$ cat config.mk
export PLATFORM = asap7
export DESIGN_NAME = vga_sdram_rd_ctrl_flat
export DESIGN_NICKNAME = d
export VERILOG_FILES = /design/src/rtl/vga_sdram_rd_ctrl_if.sv /design/src/rtl/vga_sdram_rd_ctrl.sv /design/src/flat_wrapper.sv
export SDC_FILE = /design/constraint.sdc
export NUM_CORES = 1
export LEC_CHECK = 0
export BUFFER_PORTS_ARGS = -buffer_cell BUFx2_ASAP7_75t_R
export CELL_PAD_IN_SITES_DETAIL_PLACEMENT = 1
export CELL_PAD_IN_SITES_GLOBAL_PLACEMENT = 1
export CORE_UTILIZATION = 48
export CORNER = TC
export DETAILED_ROUTE_END_ITERATION = 12
export HOLD_SLACK_MARGIN = 3.0
export PLACE_DENSITY_LB_ADDON = 0.2
export SLEW_MARGIN = 40
export SYNTH_ARGS = -nofsm -noshare
export SYNTH_HDL_FRONTEND = slang
export SYNTH_SLANG_ARGS = --single-unit
$ cat constraint.sdc
# times in ps, capacitances in fF
create_clock -name clk -period 490 [get_ports clk]
set_input_delay 98 -clock clk [delete_from_list [all_inputs] [get_ports clk]]
set_output_delay 98 -clock clk [all_outputs]
set_load 5 [all_outputs]
$ cat src/rtl/vga_sdram_rd_ctrl_if.sv
// SDRAM read-request channel between the VGA frame reader and the SDRAM controller.
// master = frame reader, slave = SDRAM controller.
interface vga_sdram_rd_ctrl_if;
  logic        rd_req;
  logic [1:0]  rd_bank_o;
  logic [21:0] rd_add_o;
  logic        rd_ack;
  logic        rd_valid;
  logic [15:0] rd_data;

  modport master (
    output rd_req, rd_bank_o, rd_add_o,
    input  rd_ack, rd_valid, rd_data
  );

  modport slave (
    input  rd_req, rd_bank_o, rd_add_o,
    output rd_ack, rd_valid, rd_data
  );
endinterface

$ cat src/rtl/vga_sdram_rd_ctrl.sv
// VGA-side SDRAM frame reader: streams one frame per VGA frame start into the VGA FIFO.
// Optional macro VGA_RD_LATE_CNT_EN adds a saturating late_cnt[15:0] output.
module vga_sdram_rd_ctrl #(
  parameter int unsigned BURST_LEN   = 256,
  parameter int unsigned FRAME_WORDS = 307200,
  parameter int unsigned FIFO_LOW    = 512,
  parameter int unsigned FIFO_AW     = 10
) (
  input  logic               clk,
  input  logic               rst_133,
  input  logic               vga_vs,
  input  logic [1:0]         vga_bank,
  input  logic [FIFO_AW-1:0] fifo_usedw,
  vga_sdram_rd_ctrl_if.master rd,
  output logic               fifo_wr,
  output logic [15:0]        fifo_din,
  output logic               vga_rise,
  output logic               frame_done,
`ifdef VGA_RD_LATE_CNT_EN
  output logic [15:0]        late_cnt,
`endif
  output logic               late_frame
);

  localparam int BW = (BURST_LEN > 1) ? $clog2(BURST_LEN) : 1;
  localparam logic [21:0]   BL   = 22'(BURST_LEN);
  localparam logic [21:0]   FW   = 22'(FRAME_WORDS);
  localparam logic [BW-1:0] LAST = BW'(BURST_LEN - 1);

  typedef enum logic [2:0] {
    WAIT_FRAME,
    CHECK,
    REQ,
    BURST,
    DONE
  } state_e;

  state_e      state_q;
  logic        vs_s1_q;
  logic        vs_s2_q;
  logic        vs_s3_q;
  logic        rd_req_q;
  logic [1:0]  bank_q;
  logic [21:0] add_q;
  logic [21:0] left_q;
  logic [BW-1:0] beat_q;
  logic        fifo_wr_q;
  logic [15:0] din_q;
  logic        rise_q;
  logic        done_q;
  logic        late_q;
  logic        pend_q;

  logic fs;
  logic busy;
  logic fifo_low;

  assign fs       = vs_s2_q & ~vs_s3_q;
  assign busy     = (state_q != WAIT_FRAME);
  assign fifo_low = (32'(fifo_usedw) < FIFO_LOW);

  always_ff @(posedge clk or negedge rst_133) begin
    if (!rst_133) begin
      state_q   <= WAIT_FRAME;
      vs_s1_q   <= 1'b0;
      vs_s2_q   <= 1'b0;
      vs_s3_q   <= 1'b0;
      rd_req_q  <= 1'b0;
      bank_q    <= 2'b00;
      add_q     <= 22'd0;
      left_q    <= 22'd0;
      beat_q    <= '0;
      fifo_wr_q <= 1'b0;
      din_q     <= 16'd0;
      rise_q    <= 1'b0;
      done_q    <= 1'b0;
      late_q    <= 1'b0;
      pend_q    <= 1'b0;
    end else begin
      vs_s1_q   <= vga_vs;
      vs_s2_q   <= vs_s1_q;
      vs_s3_q   <= vs_s2_q;
      fifo_wr_q <= 1'b0;
      done_q    <= 1'b0;
      if (fs && busy) begin
        late_q <= 1'b1;
        pend_q <= 1'b1;
      end
      unique case (state_q)
        WAIT_FRAME: if (fs || pend_q) begin
          bank_q  <= vga_bank;
          add_q   <= 22'd0;
          left_q  <= FW;
          rise_q  <= 1'b1;
          pend_q  <= 1'b0;
          state_q <= CHECK;
        end
        // a pending frame start restarts the same frame; vga_rise stays high
        CHECK: if (fs || pend_q) begin
          bank_q  <= vga_bank;
          add_q   <= 22'd0;
          left_q  <= FW;
          pend_q  <= 1'b0;
        end else if (fifo_low) begin
          rd_req_q <= 1'b1;
          state_q  <= REQ;
        end
        REQ: if (rd.rd_ack) begin
          rd_req_q <= 1'b0;
          beat_q   <= '0;
          state_q  <= BURST;
        end
        BURST: if (rd.rd_valid) begin
          fifo_wr_q <= 1'b1;
          din_q     <= rd.rd_data;
          beat_q    <= beat_q + 1'b1;
          if (beat_q == LAST) begin
            add_q   <= add_q + BL;
            left_q  <= left_q - BL;
            state_q <= (left_q == BL) ? DONE : CHECK;
          end
        end
        DONE: begin
          rise_q  <= 1'b0;
          done_q  <= 1'b1;
          state_q <= WAIT_FRAME;
        end
        default: state_q <= WAIT_FRAME;
      endcase
    end
  end

`ifdef VGA_RD_LATE_CNT_EN
  logic [15:0] late_cnt_q;

  always_ff @(posedge clk or negedge rst_133) begin
    if (!rst_133) begin
      late_cnt_q <= 16'd0;
    end else if (fs && busy && late_cnt_q != 16'hFFFF) begin
      late_cnt_q <= late_cnt_q + 16'd1;
    end
  end

  assign late_cnt = late_cnt_q;
`endif

  assign rd.rd_req    = rd_req_q;
  assign rd.rd_bank_o = bank_q;
  assign rd.rd_add_o  = add_q;
  assign fifo_wr      = fifo_wr_q;
  assign fifo_din     = din_q;
  assign vga_rise     = rise_q;
  assign frame_done   = done_q;
  assign late_frame   = late_q;

endmodule

$ cat src/flat_wrapper.sv
// flat-port wrapper written by rule: the top's interface ports become plain ports
module vga_sdram_rd_ctrl_flat 
#(
  parameter int unsigned BURST_LEN   = 256,
  parameter int unsigned FRAME_WORDS = 307200,
  parameter int unsigned FIFO_LOW    = 512,
  parameter int unsigned FIFO_AW     = 10
)
  (clk, rst_133, vga_vs, vga_bank, fifo_usedw, fifo_wr, fifo_din, vga_rise, frame_done, late_frame, rd_rd_req, rd_rd_bank_o, rd_rd_add_o, rd_rd_ack, rd_rd_valid, rd_rd_data);
  vga_sdram_rd_ctrl_if rd_i ();
  input  logic clk;
  input  logic rst_133;
  input  logic vga_vs;
  input  logic [1:0] vga_bank;
  input  logic [FIFO_AW-1:0] fifo_usedw;
  output logic fifo_wr;
  output logic [15:0] fifo_din;
  output logic vga_rise;
  output logic frame_done;
  output logic late_frame;
  output wire logic [$bits(rd_i.rd_req)-1:0] rd_rd_req;
  output wire logic [$bits(rd_i.rd_bank_o)-1:0] rd_rd_bank_o;
  output wire logic [$bits(rd_i.rd_add_o)-1:0] rd_rd_add_o;
  input wire logic [$bits(rd_i.rd_ack)-1:0] rd_rd_ack;
  input wire logic [$bits(rd_i.rd_valid)-1:0] rd_rd_valid;
  input wire logic [$bits(rd_i.rd_data)-1:0] rd_rd_data;
  assign rd_rd_req = rd_i.rd_req;
  assign rd_rd_bank_o = rd_i.rd_bank_o;
  assign rd_rd_add_o = rd_i.rd_add_o;
  assign rd_i.rd_ack = rd_rd_ack;
  assign rd_i.rd_valid = rd_rd_valid;
  assign rd_i.rd_data = rd_rd_data;
  vga_sdram_rd_ctrl #(.BURST_LEN(BURST_LEN), .FRAME_WORDS(FRAME_WORDS), .FIFO_LOW(FIFO_LOW), .FIFO_AW(FIFO_AW)) u_core (.clk(clk), .rst_133(rst_133), .vga_vs(vga_vs), .vga_bank(vga_bank), .fifo_usedw(fifo_usedw), .rd(rd_i), .fifo_wr(fifo_wr), .fifo_din(fifo_din), .vga_rise(vga_rise), .frame_done(frame_done), .late_frame(late_frame));
endmodule
==> run_results.csv, run 1 <==
group,metric,value,unit
timing,final.period_utilization,76.53,%
power_and_ir_drop,worst_ir_drop_vdd,0.002796,V
clock_tree,clkSinkCount,66,
floorplanning,die_h,12.33,µm
final_layout,stdcell_count,569,
clock_tree,cts_buffers,9,
global_routing,grt_max_degree,29,
floorplanning,ios,78,
synthesis,syn_inst,370,
routing,drtIter0Drc,119,
clock_tree,cts.repair.resized,0,
routing,viasPerCell,6.568,
synthesis,synth_area_leader_cell,"DFFASRHQNx1",
synthesis,avgSynthCellArea,0.1385,µm²
flow_run,max_cap_viol_count,0,
clock_tree,cts_setup_buffers,0,
timing,slew_headroom,45.02,%
final_layout,final_common_cell,"BUFx2",
routing,wl_m2,378,µm
final_layout,fill_cells,795,
routing,wl_m4,85,µm
timing,rsz0062_at_grt,"false",
hold_path,hp-class,"input port to register",
run_status,status,"finished clean",
routing,drt-wirelength-per-cell,1.810,µm
timing,finClkSkew,5.580,ps
global_routing,grt_use_total,8.460,%
worst_setup_path,rr_worst_depth,5,
power_and_ir_drop,p_leak,41.17,nW
worst_setup_path,crit_start,"u_core.beat_q[0]",
final_layout,syn2layout_area_growth,19.37,%
routing,routed_wl,1030,µm
synthesis,synth.distinct_cells,33,
placed_design,io_buffers,60,
final_layout,final_cell_mix,"72 x BUFx2, 66 x DFFASRHQNx1, 66 x TIEHIx1",
final_layout,nets,523,
global_routing,grt_pass1_vias,3679,
hold_path,hold_start,"vga_vs",
synthesis,synth_area_leaders,"DFFASRHQNx1 49%, INVx1 5.5%, OAI21x1 5.2%",
hold_path,whs_path_depth,1,
floorplanning,num_rows,37,
global_routing,grt-ovfl-total,0,
final_layout,diodes,0,
placed_design,globalplace.congestion,0.5120,
final_layout,final_layout_size_suffix_gt1_share,28.08,%
routing,drt_pass1_iterations,4,
floorplanning,fp.coreArea,102.5,µm²
worst_setup_path,r2r_setup_slack,115,ps
hold_path,holdPathEnd,"u_core.vs_s1_q",
timing,finalSetupViolCount,0,
floorplanning,initial_core_util,50.00,%
clock_tree,clockBufferDepth,2,
timing,fin_crit,375.0,ps
clock_tree,cts_tree,"built",
routing,vias,3737,
worst_setup_path,cp_max_fo,21,
floorplanning,die_x,12.33,µm
routing,m3_length,511,µm
global_routing,grt_pass1_wl,1675,µm
routing,drc,0,
synthesis,yosysWarnings,1,
placed_design,hpwl,733.9,µm
synthesis,syn_area,51.25,µm²
synthesis,ys_seq_area_share,48.82,%
worst_setup_path,arrival,418,ps
timing,finalSetupTns,0,ps
clock_tree,cts_hold_buf,0,
worst_setup_path,reg2reg_to,"u_core.rd.rd_add_o[21]",
timing,max_freq,2667,MHz
floorplanning,die_area,152.1,µm²
clock_tree,clkTransAtPathRegs,32,ps
worst_setup_path,crit_type,"register to register",
synthesis,yosysTopAreaCellShare,48.82,%
routing,ant_nets,0,
clock_tree,htreeDepth,3,
worst_setup_path,end_kind,"register",
synthesis,synth_seq_cells,66,
worst_setup_path,r2r_start,"u_core.beat_q[0]",
placed_design,place_inst,553,
clock_tree,cts_root_buf,"BUFx2",
timing,drv_slew,0,
worst_setup_path,critical_path_required,533,ps
timing,hold_viol,0,
worst_setup_path,cp-start-kind,"register",
timing,tightest_slew,175.9,ps
power_and_ir_drop,p_per_area,7860,nW/µm²
clock_tree,clock_latency,63,ps
==> worst max-delay path by stage <==
stage / to / slack [ps] / cells past startpoint
after floorplan: u_core.rd.rd_add_o[21] / 151 / 6
after global placement: u_core.rd.rd_add_o[21] / 122 / 5
after detailed placement: u_core.rd.rd_add_o[21] / 117 / 5
after CTS: u_core.rd.rd_add_o[21] / 114 / 5
after global routing: u_core.rd.rd_add_o[21] / 104 / 5
final: u_core.rd.rd_add_o[21] / 115 / 5
==> through the flow <==
stage / utilization (%) / area, µm² / total power (W) / setup slack (ps) / hold slack, ps
after floorplan: - / 54.40 / 0.0003434 / 151.4 / 46.63
after global placement: 57.60 / 59.03 / 0.0003795 / 121.8 / 49.17
after detailed placement: 58.22 / 59.68 / 0.0003846 / 117.0 / 48.79
after CTS: 59.69 / 61.18 / 0.0004839 / 113.9 / 29.52
after global routing: 59.69 / 61.18 / 0.0004990 / 103.7 / 24.59
final: 59.69 / 61.18 / 0.0004809 / 115.0 / 32.34
==> cells by family after synthesis <==
group | share of synthesized area [%]
and+or+nand+nor | 21.25
AOI/OAI and AO/OA | 19.94
buffers and inverters | 9.502
DFF | 48.82
other | 0.1707
xor gates and xnor gates | 0.3129
==> sequential cells by signal (all words and copies together) (netlist names), 2 cells and up <==
register	count
u_core.fifo_din	16
u_core.left_q	14
u_core.state_q	3
u_core.rd.rd_bank_o	2
u_core.rd.rd_add_o	14
u_core.beat_q	8
==> power breakdown <==
part	internal [W]	total, W	switching [W]
sequential	0.000186	0.000230	0.0000434
combinational	0.0000620	0.000150	0.0000880
clock	0.0000471	0.000101	0.0000542
total	0.000295	0.000481	0.000186
==> area by class of cell <==
class,count,area (µm²),share of cell area [%]
sequential,66,25.02,40.90
multi-input combinational,211,21.27,34.77
timing repair buffer,64,5.190,8.484
tie,74,3.237,5.291
inverter,64,2.799,4.576
tap,74,2.158,3.527
clock buffer,15,1.429,2.336
clock inverter,1,0.07290,0.1192
==> critical path, cell delays in order, from the launching register on <==
cell         delay (ps)
DFFASRHQNx1          83
OR4x1                60
OR5x2                73
AO21x2               62
OR5x1                60
OAI21x1              10
==> per-layer routing <==
metal | track usage [%] | up-vias | part of all wire, %
M3 | 17.33 | 200 | 50
M5 | 3.062 | 0 | 5.3
M7 | 0 | - | 0
M2 | 18.56 | 2077 | 37
M6 | 0 | 0 | 0
M1 | - | 1402 | -
M4 | 2.565 | 58 | 8.3
==> Yosys cell counts <==
cell type,n
AO22x1,1
OA211x2,13
OA31x2,1
AO221x1,2
AO21x1,29
AND5x1,3
BUFx6f,1
AND4x1,6
OR3x1,18
AOI21x1,3
OR5x2,1
AO32x1,3
OAI22x1,7
NAND3x1,1
OA21x2,10
TIEHIx1,1
TIELOx1,1
BUFx3,2
NOR3x1,1
NOR2x1,10
OAI21x1,23
NAND2x2,1
BUFx2,24
NAND2x1,14
AND2x2,26
DFFASRHQNx1,66
OR2x2,5
OR5x1,2
AO21x2,1
OR4x1,12
INVx1,64
AND3x1,17
XOR2x2,1
Note: power is estimated with default switching activity, not from simulation.
==> run 2: changes to the inputs <==
Settings changed: CORE_UTILIZATION 48 to 40.
Clock period 490 ps to 325 ps, I/O delays scaled along.
==> run_results.csv, run 2 (synthesized netlist as in run 1, its figures left out) <==
group,metric,value,unit
clock_tree,cts_buffers,9,
final_layout,final_cell_mix,"66 x DFFASRHQNx1, 66 x TIEHIx1, 64 x INVx1",
timing,timing.hold.ws,14.56,ps
placed_design,io_buffers,60,
floorplanning,die_area,177.4,µm²
clock_tree,clkSinkCount,66,
worst_setup_path,crit_start,"u_core.beat_q[3]",
timing,slew_headroom,64.80,%
routing,wl_m4,62,µm
placed_design,globalplace.congestion,0.5153,
global_routing,grt_pass1_wl,1733,µm
clock_tree,htreeDepth,3,
routing,m3_length,505,µm
worst_setup_path,crit_type,"register to register",
placed_design,place_inst,580,
global_routing,grt_max_degree,28,
worst_setup_path,crit_chain,"OR4x1 > OR5x2 > BUFx3 > NAND2x2 > BUFx3 > NAND2x1 > AO32x1",
floorplanning,num_rows,41,
clock_tree,cts.repair.resized,0,
worst_setup_path,r2r_start,"u_core.beat_q[3]",
timing,max_freq,3179,MHz
routing,ant_nets,0,
clock_tree,clockBufferDepth,2,
floorplanning,initial_core_util,41.02,%
final_layout,stdcell_count,602,
timing,hold_viol,0,
flow_run,max_cap_viol_count,0,
clock_tree,clock_latency,62,ps
floorplanning,ios,78,
clock_tree,cts_tree,"built",
worst_setup_path,cp_num_cells,7,
worst_setup_path,cp_top_family,"simple AND/OR/NAND/NOR gates",
global_routing,grt_pass1_vias,3749,
worst_setup_path,rr_worst_depth,7,
worst_setup_path,end_kind,"register",
routing,drc,0,
worst_setup_path,arrival,371,ps
hold_path,hp-class,"input port to async pin",
routing,drtIter0Drc,80,
timing,finClkSkew,4.115,ps
power_and_ir_drop,p_leak,46.05,nW
floorplanning,die_h,13.32,µm
timing,drv_slew,0,
final_layout,fill_cells,920,
timing,rsz0062_at_grt,"false",
power_and_ir_drop,p_per_area,11960,nW/µm²
floorplanning,die_x,13.32,µm
routing,drt_pass1_iterations,3,
timing,fin_crit,314.6,ps
run_status,status,"finished clean",
timing,finalSetupViolCount,0,
final_layout,largest_reg_flops,16,
worst_setup_path,cp_max_fo,13,
routing,wl_m2,434,µm
routing,vias,3811,
routing,drt-wirelength-per-cell,1.752,µm
worst_setup_path,cp_num_buf_inv,2,
clock_tree,cts_root_buf,"BUFx4",
final_layout,syn2layout_area_growth,24.35,%
worst_setup_path,cp-start-kind,"register",
worst_setup_path,path_common_cell,"BUFx3",
timing,final.period_utilization,96.79,%
power_and_ir_drop,worst_ir_drop_vdd,0.004913,V
global_routing,grt_use_total,7.434,%
final_layout,nets,549,
final_layout,final_layout_size_suffix_gt1_share,31.54,%
routing,routed_wl,1055,µm
timing,tightest_slew,112.6,ps
global_routing,grt-ovfl-total,0,
worst_setup_path,max_stage_delay,66,ps
placed_design,hpwl,770.5,µm
floorplanning,fp.coreArea,124.9,µm²
worst_setup_path,crit_slowest_cell,"DFFASRHQNx1",
routing,viasPerCell,6.331,
clock_tree,clkTransAtPathRegs,22,ps
worst_setup_path,critical_path_required,381,ps
final_layout,diodes,0,
## run 2: changes by cell type in the layout (fill, tap and decap cells not counted)
cell	previous run	this run
BUFx8	2	3
BUFx6f	0	4
BUFx16f	2	0
BUFx2	72	62
BUFx3	2	25
BUFx4	0	9
## run 2: path summary, 6_finish.rpt
kind                       slack, ps                endpoint
max                               10  u_core.rd.rd_add_o[16]
min                               15  u_core.rd.rd_add_o[11]
max reg2reg                       10  u_core.rd.rd_add_o[16]
min reg2reg                       47          u_core.vs_s2_q
max in group asynchronous        225        u_core.beat_q[6]
min in group clk                  20          u_core.vs_s1_q
## run 2: timing repair
action	4_1_cts	5_1_grt
endpoints found under the setup margin	0	3
hold buffers	1	0
setup buffers	0	6
hold endpoints to repair	1	0
## run 2: per-layer routing
metal / global-route usage, % / vias up / share of wire, %
M1: - / 1453 / -
M3: 14.42 / 172 / 48
M2: 17.36 / 2124 / 41
M6: 0 / 0 / 0
M5: 2.783 / 0 / 5.0
M4: 2.103 / 62 / 5.9
M7: 0 / - / 0
## run 2: power by group
group	internal [W]	switching (W)	total, W
logic	0.000100	0.000140	0.000240
clock network	0.0000973	0.0000824	0.000180
registers	0.000282	0.0000607	0.000342
## run 2: through the flow
stage | area, µm² | setup slack, ps | TNS (ps) | total power (W) | utilization (%)
after floorplan | 54.40 | -13.26 | -51.67 | 0.0005178 | -
after detailed placement | 61.28 | 11.96 | 0 | 0.0005887 | 49.05
final | 63.73 | 10.42 | 0 | 0.0007619 | 51.01
after global routing | 63.73 | 0.1671 | 0 | 0.0007913 | 51.01
after CTS | 63.15 | 8.902 | 0 | 0.0007673 | 50.54
after global placement | 61.28 | 13.82 | 0 | 0.0005843 | 49.05
## run 2: cell type report
type | count | area (µm²) | share of cell area [%]
Inverter | 64 | 2.799 | 4.393
Tie cell | 74 | 3.237 | 5.079
Tap cell | 82 | 2.391 | 3.752
Clock inverter | 1 | 0.07290 | 0.1144
Sequential cell | 66 | 25.02 | 39.26
Clock buffer | 14 | 1.720 | 2.700
Multi-Input combinational cell | 211 | 21.27 | 33.38
Timing Repair Buffer | 90 | 7.217 | 11.32
==> run 3: changes to the inputs <==
Settings changed: CELL_PAD_IN_SITES_DETAIL_PLACEMENT 1 to default, CELL_PAD_IN_SITES_GLOBAL_PLACEMENT 1 to default, CORE_UTILIZATION 40 to 51.
==> run_results.csv, run 3 (synthesized netlist as in run 1, its figures left out) <==
group,metric,value,unit
worst_setup_path,rr_worst_depth,7,
global_routing,grt_max_degree,42,
worst_setup_path,critical_path_required,371,ps
worst_setup_path,cp_max_fo,9,
timing,max_freq,3168,MHz
global_routing,grt_use_total,8.288,%
routing,drc,0,
placed_design,hpwl,690.4,µm
worst_setup_path,end_kind,"register",
routing,drtIter0Drc,60,
routing,drt_pass1_iterations,3,
power_and_ir_drop,p_leak,44.09,nW
worst_setup_path,cp-start-kind,"register",
power_and_ir_drop,power,0.0007154,W
power_and_ir_drop,worst_ir_drop_vdd,0.004149,V
clock_tree,clockBufferDepth,2,
timing,rsz0062_at_grt,"false",
final_layout,final_cell_mix,"74 x BUFx2, 66 x DFFASRHQNx1, 66 x TIEHIx1",
placed_design,globalplace.congestion,0.5211,
flow_run,max_cap_viol_count,0,
clock_tree,cts_tree,"built",
clock_tree,cts_root_buf,"BUFx2",
routing,ant_nets,0,
hold_path,hp-class,"input port to async pin",
clock_tree,htreeDepth,3,
power_and_ir_drop,p_per_area,11450,nW/µm²
floorplanning,num_rows,36,
floorplanning,die_area,144.6,µm²
final_layout,final_layout_size_suffix_gt1_share,31.14,%
floorplanning,die_x,12.02,µm
timing,finClkSkew,6.644,ps
clock_tree,clock_latency,63,ps
final_layout,nets,545,
clock_tree,clkSinkCount,66,
routing,vias,3815,
timing,finalSetupViolCount,0,
routing,viasPerCell,6.477,
final_layout,diodes,0,
final_layout,multiInputGateArea,21.27,µm²
timing,tightest_slew,113.4,ps
timing,fin_crit,315.7,ps
placed_design,dpl_cell_area,60.81,µm²
clock_tree,clkTransAtPathRegs,32,ps
global_routing,grt_pass1_vias,3552,
routing,drt-wirelength-per-cell,1.625,µm
global_routing,grt_pass1_wl,1615,µm
worst_setup_path,reg2reg_to,"u_core.left_q[18]",
worst_setup_path,crit_type,"register to register",
timing,drv_slew,0,
timing,hold_viol,0,
final_layout,ff_latch_area,25.02,µm²
floorplanning,die_h,12.02,µm
final_layout,final_common_cell,"BUFx2",
floorplanning,ios,78,
final_layout,fill_cells,571,
clock_tree,cts_buffers,9,
final_layout,final_area,62.50,µm²
placed_design,io_buffers,60,
timing,slew_headroom,64.55,%
worst_setup_path,r2r_start,"u_core.beat_q[1]",
worst_setup_path,arrival,361,ps
final_layout,largest_reg_flops,16,
routing,routed_wl,957,µm
run_status,status,"finished clean",
floorplanning,initial_core_util,52.78,%
floorplanning,fp.coreArea,97.10,µm²
worst_setup_path,r2r_setup_slack,9,ps
global_routing,grt-ovfl-total,0,
timing,final.period_utilization,97.13,%
final_layout,syn2layout_area_growth,21.96,%
run 3: critical path: stages (launching register included):
cell and delay [ps]:
DFFASRHQNx1 68, OR4x1 44, OR5x2 57, BUFx3 26, NAND2x2 25, BUFx3 30, OA211x2 27, OA21x2 21
run 3: per-stage QoR:
step                setup TNS, ps  std cells  utilization, %  hold WS, ps  worst slack (ps)
finish                          0        589           64.37        13.23             9.328
global route                    0        589           64.37        8.097             4.041
global placement                0        568           62.63        48.77             10.86
floorplan                  -51.67        442               -        43.84            -13.26
CTS                             0        586           64.10        12.49             2.841
detailed placement              0        568           62.63        48.14             5.356
run 3: per-layer routing:
| layer | wire [µm] | share of wire, % | vias up | track usage, % |
|---|---|---|---|---|
| M4 | 87 | 9.1 | 55 | 2.145 |
| M7 | 0 | 0 | - | 0 |
| M2 | 349 | 36 | 2100 | 18.56 |
| M3 | 471 | 49 | 214 | 16.53 |
| M5 | 48 | 5.0 | 0 | 3.507 |
| M6 | 0 | 0 | 0 | 0 |
| M1 | - | - | 1446 | - |
run 3: repair_timing:
item | in CTS | in global routing
hold endpoints to repair | 1 | 0
pin swaps | 0 | 1
hold buffers | 1 | 0
setup endpoints to repair | 2 | 3
setup buffers | 1 | 3
resized for setup | 0 | 0
run 3: layout make-up:
class	count	area share [%]
Sequential cell	66	40.03
Multi-Input combinational cell	211	34.03
Timing Repair Buffer	86	10.89
Tie cell	74	5.178
Inverter	64	4.479
Tap cell	72	3.359
Clock buffer	14	1.796
Clock inverter	2	0.2333
run 3: where the power goes:
| part | internal [W] | total (W) | switching (W) | leakage [nW] |
|---|---|---|---|---|
| registers | 0.000281 | 0.000341 | 0.0000608 | 11.3 |
| logic | 0.000101 | 0.000240 | 0.000139 | 31.5 |
| clock network | 0.0000522 | 0.000134 | 0.0000815 | 1.28 |
run 3: worst max path at each step:
stage,cells past startpoint,endpoint,slack (ps),from
2_1_floorplan,6,u_core.rd.rd_add_o[21],-13,u_core.beat_q[0]
3_3_place_gp,7,u_core.left_q[18],11,u_core.beat_q[3]
3_5_place_dp,7,u_core.left_q[18],5,u_core.beat_q[3]
4_1_cts,7,u_core.left_q[18],3,u_core.beat_q[1]
5_1_grt,7,u_core.left_q[11],4,u_core.beat_q[3]
6_report,7,u_core.left_q[18],9,u_core.beat_q[1]
